===== src/rtl/serial_chunk_adder_pkg.sv =====
// Shared definitions for the serial chunk adder: FSM state encoding and
// helpers that derive the chunk count and chunk-index width.
package serial_chunk_adder_pkg;

  // Control states: IDLE accepts operands, RUN adds one chunk per cycle,
  // DONE presents the result until the consumer takes it.
  typedef enum logic [1:0] {
    IDLE = 2'd0,
    RUN  = 2'd1,
    DONE = 2'd2
  } state_t;

  // Number of CHUNK-wide slices in a WIDTH-bit operand (guarded against CHUNK=0
  // so that the elaboration check in the top can report the real problem).
  function automatic int calc_nchunk(input int width, input int chunk);
    if (chunk < 1) return 1;
    return width / chunk;
  endfunction

  // Width of the chunk index; a single-chunk design still needs one bit.
  function automatic int calc_idx_w(input int nchunk);
    int w;
    w = $clog2(nchunk);
    return (w < 1) ? 1 : w;
  endfunction

endpackage


===== src/rtl/chunk_adder.sv =====
// Combinational CHUNK-bit ripple-carry adder built from full-adder cells.
// Also exposes the carry into the top bit so the caller can form signed overflow.
module chunk_adder #(
  parameter int CHUNK = 4
) (
  input  logic [CHUNK-1:0] a_i,
  input  logic [CHUNK-1:0] b_i,
  input  logic             c_i,
  output logic [CHUNK-1:0] sum_o,
  output logic             c_o,
  output logic             msb_c_o
);

  // Ripple the carry through CHUNK full-adder cells, LSB first.
  always_comb begin
    logic [CHUNK:0] c;
    c     = '0;
    sum_o = '0;
    c[0]  = c_i;
    for (int i = 0; i < CHUNK; i++) begin
      sum_o[i] = a_i[i] ^ b_i[i] ^ c[i];
      c[i+1]   = (a_i[i] & b_i[i]) | (c[i] & (a_i[i] ^ b_i[i]));
    end
    c_o     = c[CHUNK];
    msb_c_o = c[CHUNK-1];
  end

endmodule


===== src/rtl/serial_chunk_adder.sv =====
// Serial adder that processes a WIDTH-bit add CHUNK bits per clock.
// Handshake: an operand set transfers on a rising edge where in_valid=1 and
// in_ready=1; a result transfers on a rising edge where out_valid=1 and
// out_ready=1. in_ready is high only in IDLE, out_valid only in DONE, so the
// block holds one operation at a time.
// Optional feature: define SERIAL_CHUNK_ADDER_SUB_EN to add the 'sub' input,
// which turns the operation into a - b - cin (cout=1 means no borrow).
// dbg_state mirrors the FSM state for observation.
module serial_chunk_adder
  import serial_chunk_adder_pkg::*;
#(
  parameter int WIDTH = 16,
  parameter int CHUNK = 4
) (
  input  logic             clk,
  input  logic             rst,
  input  logic [WIDTH-1:0] a,
  input  logic [WIDTH-1:0] b,
  input  logic             cin,
`ifdef SERIAL_CHUNK_ADDER_SUB_EN
  input  logic             sub,
`endif
  input  logic             in_valid,
  output logic             in_ready,
  output logic [WIDTH-1:0] s,
  output logic             cout,
  output logic             ovf,
  output logic             out_valid,
  input  logic             out_ready,
  output logic [1:0]       dbg_state
);

  localparam int NCHUNK = calc_nchunk(WIDTH, CHUNK);
  localparam int IDX_W  = calc_idx_w(NCHUNK);

  // Reject parameter sets where the operand does not split into whole chunks.
  generate
    if ((CHUNK < 1) || (WIDTH < 1) || ((WIDTH % CHUNK) != 0)) begin : g_bad_cfg
      $error("serial_chunk_adder: WIDTH must be a positive multiple of CHUNK");
    end
  endgenerate

  state_t             state_q, state_d;
  logic [IDX_W-1:0]   k_q, k_d;
  logic               carry_q, carry_d;
  logic [WIDTH-1:0]   a_q, a_d;
  logic [WIDTH-1:0]   b_q, b_d;
  logic [WIDTH-1:0]   s_q, s_d;
  logic               cout_q, cout_d;
  logic               ovf_q, ovf_d;

  logic               sub_eff;
  logic [CHUNK-1:0]   a_chunk, b_chunk, sum_chunk;
  logic               chunk_co, chunk_msb_ci;
  logic               last_chunk;

`ifdef SERIAL_CHUNK_ADDER_SUB_EN
  assign sub_eff = sub;
`else
  assign sub_eff = 1'b0;
`endif

  // Select the operand chunk addressed by the chunk index.
  always_comb begin
    a_chunk = '0;
    b_chunk = '0;
    for (int i = 0; i < NCHUNK; i++) begin
      if (k_q == IDX_W'(i)) begin
        a_chunk = a_q[i*CHUNK +: CHUNK];
        b_chunk = b_q[i*CHUNK +: CHUNK];
      end
    end
  end

  assign last_chunk = (k_q == IDX_W'(NCHUNK - 1));

  chunk_adder #(.CHUNK(CHUNK)) u_chunk_adder (
    .a_i     (a_chunk),
    .b_i     (b_chunk),
    .c_i     (carry_q),
    .sum_o   (sum_chunk),
    .c_o     (chunk_co),
    .msb_c_o (chunk_msb_ci)
  );

  // Next-state logic: capture on accept, one chunk per RUN cycle, hold in DONE.
  always_comb begin
    state_d = state_q;
    k_d     = k_q;
    carry_d = carry_q;
    a_d     = a_q;
    b_d     = b_q;
    s_d     = s_q;
    cout_d  = cout_q;
    ovf_d   = ovf_q;
    case (state_q)
      IDLE: begin
        if (in_valid) begin
          // Subtraction is a + ~b + ~cin, so invert B and the carry-in here.
          a_d     = a;
          b_d     = b ^ {WIDTH{sub_eff}};
          carry_d = cin ^ sub_eff;
          k_d     = '0;
          state_d = RUN;
        end
      end
      RUN: begin
        for (int i = 0; i < NCHUNK; i++) begin
          if (k_q == IDX_W'(i)) s_d[i*CHUNK +: CHUNK] = sum_chunk;
        end
        carry_d = chunk_co;
        k_d     = k_q + 1'b1;
        if (last_chunk) begin
          k_d     = '0;
          cout_d  = chunk_co;
          ovf_d   = chunk_msb_ci ^ chunk_co;
          state_d = DONE;
        end
      end
      DONE: begin
        if (out_ready) state_d = IDLE;
      end
      default: state_d = IDLE;
    endcase
  end

  // State registers; reset discards any operation in flight.
  always_ff @(posedge clk or posedge rst) begin
    if (rst) begin
      state_q <= IDLE;
      k_q     <= '0;
      carry_q <= 1'b0;
      a_q     <= '0;
      b_q     <= '0;
      s_q     <= '0;
      cout_q  <= 1'b0;
      ovf_q   <= 1'b0;
    end else begin
      state_q <= state_d;
      k_q     <= k_d;
      carry_q <= carry_d;
      a_q     <= a_d;
      b_q     <= b_d;
      s_q     <= s_d;
      cout_q  <= cout_d;
      ovf_q   <= ovf_d;
    end
  end

  assign in_ready  = (state_q == IDLE);
  assign out_valid = (state_q == DONE);
  assign s         = s_q;
  assign cout      = cout_q;
  assign ovf       = ovf_q;
  assign dbg_state = state_q;

endmodule


===== config.mk =====
export PLATFORM = asap7
export DESIGN_NAME = serial_chunk_adder
export DESIGN_NICKNAME = d
export VERILOG_FILES = /design/src/rtl/serial_chunk_adder_pkg.sv /design/src/rtl/chunk_adder.sv /design/src/rtl/serial_chunk_adder.sv
export SDC_FILE = /design/constraint.sdc
export NUM_CORES = 1
export LEC_CHECK = 0
export BUFFER_PORTS_ARGS = -buffer_cell BUFx2_ASAP7_75t_R
export CORE_ASPECT_RATIO = 0.9
export CORE_MARGIN = 1.5
export CORE_UTILIZATION = 40
export CORNER = BC
export CTS_BUF_LIST = BUFx2_ASAP7_75t_R BUFx4_ASAP7_75t_R BUFx8_ASAP7_75t_R
export DETAILED_ROUTE_END_ITERATION = 10
export MAX_ROUTING_LAYER = M5
export PLACE_DENSITY = 0.68
export SKIP_CTS_REPAIR_TIMING = 1
export SYNTH_ARGS = -nofsm -noshare
export SYNTH_HDL_FRONTEND = slang
export SYNTH_SLANG_ARGS = --single-unit

===== constraint.sdc =====
# times in ps, capacitances in fF
create_clock -name clk -period 430 [get_ports clk]
set_clock_uncertainty 5 [all_clocks]
set_input_delay 86 -clock clk [delete_from_list [all_inputs] [get_ports clk]]
set_output_delay 86 -clock clk [all_outputs]
set_load 1 [all_outputs]

==> impl_table.tex, run 1 <==
\begin{tabular}{lr}
\hline
Metric & Value \\
\hline
\multicolumn{2}{l}{\textbf{Power and ir drop}} \\
Relative contribution of the clock network to total power & 0.085 \\
Switching power as a share of total power & 0.420 \\
Internal power of the cells & approximately 720 uW \\
Highest ir drop seen on vdd & a little under 0.009 V \\
Reported net switching power & between 500 and 600 uW \\
Combinational cell fraction of total power & 0.564 \\
Total power & between 1 and 1.5 mW \\
Leakage Power & $\sim$23 nW \\
Sequential share of power & 0.351 \\
Pwr Density & 25000 mW/mm\^{}2 \\
\multicolumn{2}{l}{\textbf{Cells and area}} \\
Area growth, synth to finish & 16.8\% \\
Fillcell total & 545 \\
Utilization of the core after routing & 0.485 \\
Sequential standard cell area & 20.8 um\^{}2 \\
Post-route cell area & slightly below 50 um\^{}2 \\
Ant diodes & 0 \\
Layout Nets & around 420 \\
Final cell count without fillers & around 450 \\
Most frequent standard cell in the layout excluding fill and tap cells & BUFx2\_ASAP7\_75t\_R \\
Area used by multi-input combinational logic & approximately 17 um\^{}2 \\
Proportion of layout cells with a drive suffix above 1 & 0.340 \\
Most used cells in the layout excluding fill and tap cells & BUFx2\_ASAP7\_75t\_R, DFFASRHQNx1\_ASAP7\_75t\_R, TIEHIx1\_ASAP7\_75t\_R \\
\multicolumn{2}{l}{\textbf{Worst setup path}} \\
Worst-path maximum fanout & 30 \\
Endpoint class of the critical path & flop \\
Required time of the worst setup path & 457 ps \\
Kind of launch point of the worst setup path & flop \\
CP Data Arrival Time & 394 ps \\
Worst Path Class, Setup & flop to flop \\
\multicolumn{2}{l}{\textbf{Flow run}} \\
Max Cap Violations & 0 \\
\multicolumn{2}{l}{\textbf{GRT}} \\
First-pass GRT wire length & between 1000 and 1500 um \\
Total routing resource utilization after global routing & 0.0723 \\
Total overflow reported by the global router & 0 \\
Via count of the first global-routing pass & approximately 2600 \\
Maximum number of pins on one net before global-route repair & 65 \\
\multicolumn{2}{l}{\textbf{Floorplan}} \\
Chip Height & about 13 um \\
Die Footprint & 178 um\^{}2 \\
Total I/O pin count & 59 \\
Horizontal die dimension & between 10 and 15 um \\
Effective utilization at floorplan & 0.415 \\
Count of standard-cell rows & 35 \\
Floorplan Core Area & a little over 100 um\^{}2 \\
\multicolumn{2}{l}{\textbf{Routing}} \\
Pre-Repair DR Iteration Count & 3 \\
DRC violation total after the first TritonRoute iteration & around 110 \\
Average detailed-routed wire length per instance & $\sim$1.8 um \\
Post-route ant nets & 0 \\
Residual DRC & 0 \\
Via count & between 2000 and 3000 \\
Average via count per standard cell & roughly 6.1 \\
Final WL & 800 um \\
\multicolumn{2}{l}{\textbf{Synthesis}} \\
Proportion of register bits with asynchronous set or reset after synthesis & 1.00 \\
Portion of the post-synthesis area used by sequential elements & 0.489 \\
Cell area after synthesis & approximately 43 um\^{}2 \\
Area share of the largest cell type after synthesis & 0.489 \\
Syn\_area\_per\_cell & 0.155 um\^{}2 \\
Most used DFF post-synth & DFFASRHQNx1\_ASAP7\_75t\_R \\
Gate Count Post-Synth & 275 \\
Post-synthesis sequential element count & 55 \\
Synth Warn \# & 1 \\
Top cells by area, synth & DFFASRHQNx1\_ASAP7\_75t\_R, NAND2x1\_ASAP7\_75t\_R, OA21x2\_ASAP7\_75t\_R, AOI21x1\_ASAP7\_75t\_R, BUFx12f\_ASAP7\_75t\_R \\
Largest area contributor in the synthesized netlist & DFFASRHQNx1\_ASAP7\_75t\_R \\
Number of unique standard cell types used by synthesis & 33 \\
\multicolumn{2}{l}{\textbf{Timing}} \\
Final setup violation count & 0 \\
Min Tclk post-route & between 300 and 400 ps \\
Final worst slack & 63.0 ps \\
Worst slew pin tran & 249 ps \\
Relative slew slack & 0.223 \\
Final count of hold timing violations & 0 \\
Unrepaired setup endpoints after global routing & false \\
Pins over their slew limit & 0 \\
Final total negative setup slack & 0 ps \\
Worst hold slack & $\sim$34 ps \\
Post-route fraction of the period consumed by the critical path & 0.854 \\
Max Clock Freq & approximately 2700 MHz \\
\multicolumn{2}{l}{\textbf{CTS}} \\
Number of levels in the clock H-tree & 2 \\
Clock tree from TritonCTS & done \\
Insertion delay of the later-clocked pin in the worst-skew pair & around 46 ps \\
Buffers from clock root to sink, at most & 2 \\
TritonCTS Sinks & 55 \\
CTS buffer count & 5 \\
Clock transition at path regs & around 23 ps \\
Root buffer selected by CTS & BUFx4\_ASAP7\_75t\_R \\
\multicolumn{2}{l}{\textbf{Place}} \\
Final weighted congestion of routability-driven global placement & between 0.5 and 0.6 \\
Post-DP HPWL & about 600 um \\
Placed cell count & approximately 440 \\
Post-place instance area & 48.9 um\^{}2 \\
Number of buffers inserted by port buffering & 58 \\
Worst slack at placement & about 70 ps \\
\multicolumn{2}{l}{\textbf{Status}} \\
Run status & complete, no violations \\
\multicolumn{2}{l}{\textbf{Worst hold path}} \\
Type of the most critical hold path & flop to flop \\
\hline
\end{tabular}
-- registers in the layout (all words and copies together) (netlist names) --
name       count
a_q           16
b_q           16
carry_q        1
cout           1
dbg_state      2
k_q            2
ovf            1
s             16
-- worst max-delay path, stage by stage, from the launching register on --
cell and delay (ps):
DFFASRHQNx1_ASAP7_75t_R 46, BUFx3_ASAP7_75t_R 35, NAND2x1_ASAP7_75t_R 9, OA211x2_ASAP7_75t_R 26, AO21x1_ASAP7_75t_R 21, FAx1_ASAP7_75t_R 18, INVx1_ASAP7_75t_R 12, FAx1_ASAP7_75t_R 17
INVx1_ASAP7_75t_R 13, FAx1_ASAP7_75t_R 23, INVx1_ASAP7_75t_R 15, FAx1_ASAP7_75t_R 64, AND5x1_ASAP7_75t_R 36, AOI21x1_ASAP7_75t_R 9
-- per-layer routing --
layer / part of all wire / track usage / wire [um] / up-vias
M5: 0.031 / 0.0144 / 25 / 0
M6: 0 / - / 0 / 0
M1: - / - / - / 1049
M2: 0.45 / 0.144 / 357 / 1505
M7: 0 / - / 0 / -
M3: 0.44 / 0.0966 / 351 / 159
M4: 0.081 / 0.0188 / 65 / 25
-- cell families after synthesis --
group / Yosys count / synth area share
buffers and inverters: 54 / 0.104
AND/OR/NAND/NOR: 80 / 0.180
AO/OA/AOI/OAI: 80 / 0.202
flip-flops: 55 / 0.489
XOR/XNOR: 1 / 0.00376
other: 1 / 0.00103
adder cells (fa/ha/maj): 4 / 0.0192
-- path summary, 6_finish.rpt --
kind	startpoint	endpoint	slack (ps)	depth (start not counted)
min in group asynchronous	rst	a_q[3]	74	2
min reg2reg	s[12]	s[12]	34	1
max in group asynchronous	rst	b_q[5]	260	3
max reg2reg	k_q[0]	s[11]	63	13
max	k_q[0]	s[11]	63	13
min	s[12]	s[12]	34	1
-- synthesized netlist by cell type (2+ instances only) --
master / n
BUFx6f_ASAP7_75t_R: 3
AOI21x1_ASAP7_75t_R: 18
AND2x2_ASAP7_75t_R: 3
AO21x1_ASAP7_75t_R: 10
NAND2x1_ASAP7_75t_R: 42
AND3x1_ASAP7_75t_R: 13
FAx1_ASAP7_75t_R: 4
OA21x2_ASAP7_75t_R: 32
INVx1_ASAP7_75t_R: 33
DFFASRHQNx1_ASAP7_75t_R: 55
OR2x2_ASAP7_75t_R: 8
OAI21x1_ASAP7_75t_R: 9
BUFx3_ASAP7_75t_R: 4
INVx2_ASAP7_75t_R: 2
BUFx12f_ASAP7_75t_R: 6
AND5x1_ASAP7_75t_R: 4
AND4x1_ASAP7_75t_R: 4
BUFx2_ASAP7_75t_R: 3
OA211x2_ASAP7_75t_R: 8
-- power by group through the flow --
stage          sequential (mW)  combinational (mW)  clock [mW]
2_1_floorplan            0.422               0.655           0
3_3_place_gp             0.446               0.692           0
3_5_place_dp             0.445               0.702           0
4_1_cts                  0.439               0.704       0.107
5_1_grt                  0.445               0.739       0.112
6_report                 0.437               0.703       0.106
-- final cells by class --
type,instances,share of cell area
flip-flops and latches,55,0.419
multi-input cells,165,0.347
repair buffers,62,0.0920
tie cells,55,0.0484
well taps,70,0.0410
inverters,37,0.0349
clock buffers,6,0.0138
clock inverters,2,0.00352
Note: power is estimated with default switching activity, not from simulation.
==> inputs of run 2 (changes only) <==
--- a/config.mk
+++ b/config.mk
@@ -5,15 +5,16 @@
 export SDC_FILE = /design/constraint.sdc
 export NUM_CORES = 1
 export LEC_CHECK = 0
-export BUFFER_PORTS_ARGS = -buffer_cell BUFx2_ASAP7_75t_R
+export CAP_MARGIN = 25
 export CORE_ASPECT_RATIO = 0.9
 export CORE_MARGIN = 1.5
 export CORE_UTILIZATION = 40
 export CORNER = BC
 export CTS_BUF_LIST = BUFx2_ASAP7_75t_R BUFx4_ASAP7_75t_R BUFx8_ASAP7_75t_R
 export DETAILED_ROUTE_END_ITERATION = 10
+export DONT_BUFFER_PORTS = 1
 export MAX_ROUTING_LAYER = M5
-export PLACE_DENSITY = 0.68
+export PLACE_DENSITY = 0.63
 export SKIP_CTS_REPAIR_TIMING = 1
 export SYNTH_ARGS = -nofsm -noshare
 export SYNTH_HDL_FRONTEND = slang
==> impl_table.tex, run 2 (synthesis results as in run 1) <==
\begin{tabular}{lr}
\hline
Metric & Value \\
\hline
\multicolumn{2}{l}{\textbf{Timing}} \\
Worst slew pin tran & 163 ps (was 249 ps) \\
Final count of hold timing violations & 0 (unchanged) \\
Final setup violation count & 0 (unchanged) \\
Worst hold slack & 34.6 ps (was 34.3 ps) \\
Max Clock Freq & 2720 MHz (about the same) \\
Post-route fraction of the period consumed by the critical path & 0.856 (was 0.854) \\
Pins over their slew limit & 0 (unchanged) \\
Unrepaired setup endpoints after global routing & false (unchanged) \\
Relative slew slack & 0.492 (was 0.223) \\
Final worst slack & 62.0 ps (was 63.0 ps) \\
Min Tclk post-route & 368 ps (was 367 ps) \\
Final total negative setup slack & 0 ps (unchanged) \\
\multicolumn{2}{l}{\textbf{Cells and area}} \\
Fillcell total & 562 (was 545) \\
Layout Nets & 365 (was 422) \\
Area growth, synth to finish & 7.19\% (was 16.8\%) \\
Sequential standard cell area & 20.8 um\^{}2 (unchanged) \\
Area used by multi-input combinational logic & 17.3 um\^{}2 (unchanged) \\
Proportion of layout cells with a drive suffix above 1 & 0.225 (was 0.340) \\
Final cell count without fillers & 395 (was 452) \\
Most used cells in the layout excluding fill and tap cells & DFFASRHQNx1\_ASAP7\_75t\_R, TIEHIx1\_ASAP7\_75t\_R, NAND2x1\_ASAP7\_75t\_R (was BUFx2\_ASAP7\_75t\_R, DFFASRHQNx1\_ASAP7\_75t\_R, TIEHIx1\_ASAP7\_75t\_R) \\
Ant diodes & 0 (unchanged) \\
\multicolumn{2}{l}{\textbf{Power and ir drop}} \\
Leakage Power & 20.8 nW (was 23.3 nW) \\
Total power & 1.19 mW (was 1.25 mW) \\
Pwr Density & 26100 mW/mm\^{}2 (was 25000 mW/mm\^{}2) \\
Highest ir drop seen on vdd & 0.00650 V (was 0.00877 V) \\
\multicolumn{2}{l}{\textbf{Floorplan}} \\
Floorplan Core Area & 103 um\^{}2 (unchanged) \\
Count of standard-cell rows & 35 (unchanged) \\
Total I/O pin count & 59 (unchanged) \\
Effective utilization at floorplan & 0.415 (unchanged) \\
Chip Height & 12.8 um (unchanged) \\
Horizontal die dimension & 13.9 um (unchanged) \\
Die Footprint & 178 um\^{}2 (unchanged) \\
\multicolumn{2}{l}{\textbf{CTS}} \\
Insertion delay of the later-clocked pin in the worst-skew pair & 45 ps (was 46 ps) \\
Root buffer selected by CTS & BUFx4\_ASAP7\_75t\_R (unchanged) \\
CTS buffer count & 5 (unchanged) \\
Clock transition at path regs & 23 ps (about the same) \\
TritonCTS Sinks & 55 (unchanged) \\
Number of levels in the clock H-tree & 2 (unchanged) \\
Clock tree from TritonCTS & done (unchanged) \\
Buffers from clock root to sink, at most & 2 (unchanged) \\
\multicolumn{2}{l}{\textbf{Worst setup path}} \\
Cells along the critical path & BUFx3, INVx2, OA211x2, AO21x1, FAx1, INVx1, FAx1, INVx1, FAx1, INVx1, FAx1, AND5x1, AOI21x1 (was BUFx3, NAND2x1, OA211x2, AO21x1, FAx1, INVx1, FAx1, INVx1, FAx1, INVx1, FAx1, AND5x1, AOI21x1) \\
Standard cell with the maximum stage delay on the critical path & FAx1\_ASAP7\_75t\_R (unchanged) \\
Worst-path maximum fanout & 16 (was 30) \\
Required time of the worst setup path & 456 ps (was 457 ps) \\
Endpoint class of the critical path & flop (unchanged) \\
Worst Path Class, Setup & flop to flop (unchanged) \\
Kind of launch point of the worst setup path & flop (unchanged) \\
CP Data Arrival Time & 394 ps (about the same) \\
Top cell by count, worst path & FAx1\_ASAP7\_75t\_R (unchanged) \\
Longest individual stage delay on the worst path & 61 ps (was 64 ps) \\
\multicolumn{2}{l}{\textbf{Routing}} \\
Average detailed-routed wire length per instance & 1.98 um (was 1.77 um) \\
Average via count per standard cell & 6.31 (was 6.06) \\
Pre-Repair DR Iteration Count & 3 (unchanged) \\
Sum of routed wire segments on M2 & 321 um (was 357 um) \\
M4 Wirelength & 77 um (was 65 um) \\
DRC violation total after the first TritonRoute iteration & 106 (was 108) \\
Via count & 2493 (was 2738) \\
M3 Wirelength & 342 um (was 351 um) \\
Residual DRC & 0 (unchanged) \\
Final WL & 784 um (was 800 um) \\
Post-route ant nets & 0 (unchanged) \\
\multicolumn{2}{l}{\textbf{Place}} \\
Number of buffers inserted by port buffering & 0 (was 58) \\
Worst slack at placement & 70.0 ps (was 70.4 ps) \\
Placed cell count & 387 (was 444) \\
Final weighted congestion of routability-driven global placement & 0.579 (was 0.561) \\
Post-DP HPWL & 598 um (was 603 um) \\
\multicolumn{2}{l}{\textbf{GRT}} \\
Total overflow reported by the global router & 0 (unchanged) \\
Total routing resource utilization after global routing & 0.0710 (was 0.0723) \\
First-pass GRT wire length & 1240 um (was 1300 um) \\
Via count of the first global-routing pass & 2354 (was 2569) \\
Maximum number of pins on one net before global-route repair & 38 (was 65) \\
\multicolumn{2}{l}{\textbf{Status}} \\
Run status & complete, no violations (unchanged) \\
\multicolumn{2}{l}{\textbf{Worst hold path}} \\
Type of the most critical hold path & flop to flop (unchanged) \\
\multicolumn{2}{l}{\textbf{Flow run}} \\
Max Cap Violations & 0 (unchanged) \\
\hline
\end{tabular}
run 2: cell count changes in the layout (fill, tap and decap cells not counted):
cell                previous run  this run
BUFx2_ASAP7_75t_R             58         0
BUFx6f_ASAP7_75t_R             0         1
run 2: report_power, final:
group / total (mW) / leakage (nW) / internal, mW / switching (mW)
Clock: 0.106 / 0.663 / 0.0419 / 0.0637
Combinational: 0.650 / 13.4 / 0.296 / 0.354
Sequential: 0.436 / 6.74 / 0.346 / 0.0903
Total: 1.19 / 20.8 / 0.684 / 0.508
run 2: path summary, 6_finish.rpt:
check / from / to / slack (ps) / cells past startpoint
setup reg to reg: k_q[1] / s[11] / 62 / 13
hold / removal: s[4] / s[4] / 35 / 1
hold reg to reg: s[4] / s[4] / 35 / 1
min in group asynchronous: rst / a_q[14] / 60 / 1
setup / recovery: k_q[1] / s[11] / 62 / 13
max in group asynchronous: rst / b_q[5] / 275 / 2
run 2: final cells by class:
class	count	share of cell area
clock buffer	6	0.0150
clock inverter	2	0.00383
inverter	37	0.0380
multi-input combinational	165	0.378
sequential	55	0.457
tap	70	0.0447
tie	55	0.0527
timing repair buffer	5	0.0109
run 2: metal layers:
layer  global-route usage  part of all wire
M3                 0.0930              0.44
M4                 0.0276             0.098
M7                      -                 0
M5                 0.0201             0.055
M6                      -                 0
M2                  0.130              0.41
run 2: through the flow:
stage / utilization / instance area, um^2
CTS: 0.445 / 45.7
detailed placement: 0.437 / 44.8
finish: 0.445 / 45.7
global route: 0.445 / 45.7
floorplan: - / 45.0
global placement: 0.437 / 44.8
run 2: critical path: cells and delay by family, from the launching register on:
| family | cells | cell delay, ps |
|---|---|---|
| flops | 1 | 42 |
| buf+inv | 5 | 85 |
| compound gates | 3 | 65 |
| fa+ha+maj | 4 | 120 |
| simple gates | 1 | 35 |
==> inputs of run 3 (changes only) <==
--- a/config.mk
+++ b/config.mk
@@ -13,6 +13,7 @@
 export CTS_BUF_LIST = BUFx2_ASAP7_75t_R BUFx4_ASAP7_75t_R BUFx8_ASAP7_75t_R
 export DETAILED_ROUTE_END_ITERATION = 10
 export DONT_BUFFER_PORTS = 1
+export GPL_TIMING_DRIVEN = 0
 export MAX_ROUTING_LAYER = M5
 export PLACE_DENSITY = 0.63
 export SKIP_CTS_REPAIR_TIMING = 1
==> impl_table.tex, run 3 (synthesis results as in run 1) <==
\begin{tabular}{lr}
\hline
Metric & Value \\
\hline
\multicolumn{2}{l}{\textbf{Status}} \\
Run status & complete, no violations (unchanged) \\
\multicolumn{2}{l}{\textbf{Worst setup path}} \\
Buffer and inverter count on the worst path & 5 (unchanged) \\
Standard cell with the maximum stage delay on the critical path & FAx1\_ASAP7\_75t\_R (unchanged) \\
Worst-path maximum fanout & 10 (was 16) \\
CP Launch Point & k\_q[0] (was k\_q[1]) \\
Worst Path Class, Setup & flop to flop (unchanged) \\
Cell depth of the worst setup path & 14 (was 13) \\
Required time of the worst setup path & 456 ps (about the same) \\
RR Endpoint & s[11] (unchanged) \\
Kind of launch point of the worst setup path & flop (unchanged) \\
Capturing element of the worst setup path & s[11] (unchanged) \\
R2r worst-path depth & 14 (was 13) \\
Endpoint class of the critical path & flop (unchanged) \\
Top cell by count, worst path & FAx1\_ASAP7\_75t\_R (unchanged) \\
Start of the worst register-to-register path & k\_q[0] (was k\_q[1]) \\
Reg-to-reg slack, setup & 56 ps (was 62 ps) \\
CP Data Arrival Time & 400 ps (was 394 ps) \\
Cell family with the largest share of critical-path delay & adder cells (unchanged) \\
Cells along the critical path & BUFx12f, BUFx3, OR2x2, OAI21x1, AO21x1, FAx1, INVx1, FAx1, INVx1, FAx1, INVx1, FAx1, AND5x1, AOI21x1 (was BUFx3, INVx2, OA211x2, AO21x1, FAx1, INVx1, FAx1, INVx1, FAx1, INVx1, FAx1, AND5x1, AOI21x1) \\
Longest individual stage delay on the worst path & 68 ps (was 61 ps) \\
\multicolumn{2}{l}{\textbf{GRT}} \\
Global-route track usage on M2 & 0.137 (was 0.130) \\
M4 Use GR & 0.0274 (was 0.0276) \\
First-pass GRT wire length & 1310 um (was 1240 um) \\
Total overflow reported by the global router & 0 (unchanged) \\
Gr busiest metal & M2 (unchanged) \\
M3 track utilization from global routing & 0.0998 (was 0.0930) \\
Maximum number of pins on one net before global-route repair & 22 (was 38) \\
Via count of the first global-routing pass & 2508 (was 2354) \\
Total routing resource utilization after global routing & 0.0749 (was 0.0710) \\
\multicolumn{2}{l}{\textbf{Floorplan}} \\
Count of standard-cell rows & 35 (unchanged) \\
Horizontal die dimension & 13.9 um (unchanged) \\
Die Footprint & 178 um\^{}2 (unchanged) \\
Total I/O pin count & 59 (unchanged) \\
Floorplan Core Area & 103 um\^{}2 (unchanged) \\
Effective utilization at floorplan & 0.415 (unchanged) \\
Chip Height & 12.8 um (unchanged) \\
\multicolumn{2}{l}{\textbf{Place}} \\
Post-DP HPWL & 638 um (was 598 um) \\
Placed cell count & 401 (was 387) \\
Number of buffers inserted by port buffering & 0 (unchanged) \\
Final weighted congestion of routability-driven global placement & 0.591 (was 0.579) \\
\multicolumn{2}{l}{\textbf{Power and ir drop}} \\
Leakage Power & 24.2 nW (was 20.8 nW) \\
Highest ir drop seen on vdd & 0.00745 V (was 0.00650 V) \\
Pwr Density & 25900 mW/mm\^{}2 (was 26100 mW/mm\^{}2) \\
Total power & 1.25 mW (was 1.19 mW) \\
\multicolumn{2}{l}{\textbf{Timing}} \\
Min Tclk post-route & 374 ps (was 368 ps) \\
Worst slew pin tran & 119 ps (was 163 ps) \\
Final setup violation count & 0 (unchanged) \\
Max Clock Freq & 2670 MHz (was 2720 MHz) \\
Final count of hold timing violations & 0 (unchanged) \\
Final total negative setup slack & 0 ps (unchanged) \\
Post-route fraction of the period consumed by the critical path & 0.870 (was 0.856) \\
Pins over their slew limit & 0 (unchanged) \\
Relative slew slack & 0.628 (was 0.492) \\
Unrepaired setup endpoints after global routing & false (unchanged) \\
\multicolumn{2}{l}{\textbf{CTS}} \\
CTS buffer count & 5 (unchanged) \\
Clock transition at path regs & 22 ps (was 23 ps) \\
Root buffer selected by CTS & BUFx4\_ASAP7\_75t\_R (unchanged) \\
TritonCTS Sinks & 55 (unchanged) \\
Insertion delay of the later-clocked pin in the worst-skew pair & 45 ps (about the same) \\
Number of levels in the clock H-tree & 2 (unchanged) \\
Buffers from clock root to sink, at most & 2 (unchanged) \\
Clock tree from TritonCTS & done (unchanged) \\
\multicolumn{2}{l}{\textbf{Cells and area}} \\
Most used cells in the layout excluding fill and tap cells & DFFASRHQNx1\_ASAP7\_75t\_R, TIEHIx1\_ASAP7\_75t\_R, NAND2x1\_ASAP7\_75t\_R (unchanged) \\
Final cell count without fillers & 409 (was 395) \\
Fillcell total & 518 (was 562) \\
Ant diodes & 0 (unchanged) \\
Layout Nets & 379 (was 365) \\
Area growth, synth to finish & 13.2\% (was 7.19\%) \\
Utilization of the core after routing & 0.470 (was 0.445) \\
Proportion of layout cells with a drive suffix above 1 & 0.257 (was 0.225) \\
\multicolumn{2}{l}{\textbf{Routing}} \\
Residual DRC & 0 (unchanged) \\
Post-route ant nets & 0 (unchanged) \\
Average detailed-routed wire length per instance & 1.97 um (was 1.98 um) \\
Pre-Repair DR Iteration Count & 4 (was 3) \\
Average via count per standard cell & 6.31 (about the same) \\
Final WL & 806 um (was 784 um) \\
DRC violation total after the first TritonRoute iteration & 70 (was 106) \\
Via count & 2580 (was 2493) \\
\multicolumn{2}{l}{\textbf{Worst hold path}} \\
Type of the most critical hold path & flop to flop (unchanged) \\
\multicolumn{2}{l}{\textbf{Flow run}} \\
Max Cap Violations & 0 (unchanged) \\
\hline
\end{tabular}
## run 3: cell count changes in the layout (fill, tap and decap cells not counted)
cell,change
BUFx12f_ASAP7_75t_R,+8
BUFx2_ASAP7_75t_R,+5
BUFx6f_ASAP7_75t_R,+2
BUFx4f_ASAP7_75t_R,+1
BUFx8_ASAP7_75t_R,-1
INVx2_ASAP7_75t_R,+1
INVx3_ASAP7_75t_R,-1
INVx5_ASAP7_75t_R,-1
## run 3: worst min path at each step
stage | startpoint | end | slack (ps) | cells after the start
2_1_floorplan | ovf | ovf | 33 | 1
3_3_place_gp | s[7] | s[7] | 34 | 1
3_5_place_dp | s[1] | s[1] | 34 | 1
4_1_cts | s[1] | s[1] | 35 | 1
5_1_grt | a[6] | a_q[6] | 34 | 1
6_report | s[1] | s[1] | 34 | 1
## run 3: area by class of cell
| class | count | area, um^2 | area share |
|---|---|---|---|
| tie | 55 | 2.41 | 0.0499 |
| tap | 70 | 2.04 | 0.0423 |
| inverter | 37 | 1.74 | 0.0360 |
| buffer | 17 | 2.70 | 0.0559 |
| clock inverter | 1 | 0.0583 | 0.00121 |
| timing repair buffer | 2 | 0.525 | 0.0109 |
| sequential | 55 | 20.8 | 0.432 |
| clock buffer | 7 | 0.656 | 0.0136 |
| multi-input combinational | 165 | 17.3 | 0.358 |
## run 3: metrics by stage
step / instance area, um^2 / hold slack [ps] / worst slack (ps)
after global routing: 48.2 / 34.5 / 42.1
final: 48.2 / 34.3 / 55.9
after detailed placement: 47.5 / 34.5 / 59.2
after floorplan: 45.0 / 33.1 / 98.8
after global placement: 47.0 / 34.4 / 58.5
after CTS: 48.2 / 34.6 / 57.0
## run 3: report_power, final
group / switching [mW] / total, mW / internal, mW
Sequential: 0.0767 / 0.422 / 0.346
Combinational: 0.387 / 0.732 / 0.345
Clock: 0.0583 / 0.0932 / 0.0349
Total: 0.522 / 1.25 / 0.726
## run 3: worst register-to-register path: cells and delay by family (launching register included)
family	cells	stage delay, ps
simple gates	2	59
buf+inv	5	83
flops	1	50
compound gates	3	39
fa+ha+maj	4	127
## run 3: layer usage
layer  wire length, um  share of wire  up-vias
M7                   0              0        -
M6                   0              0        0
M5                  42          0.052        0
M4                  83           0.10       34
M3                 348           0.43      152
M2                 331           0.41     1431
M1                   -              -      963
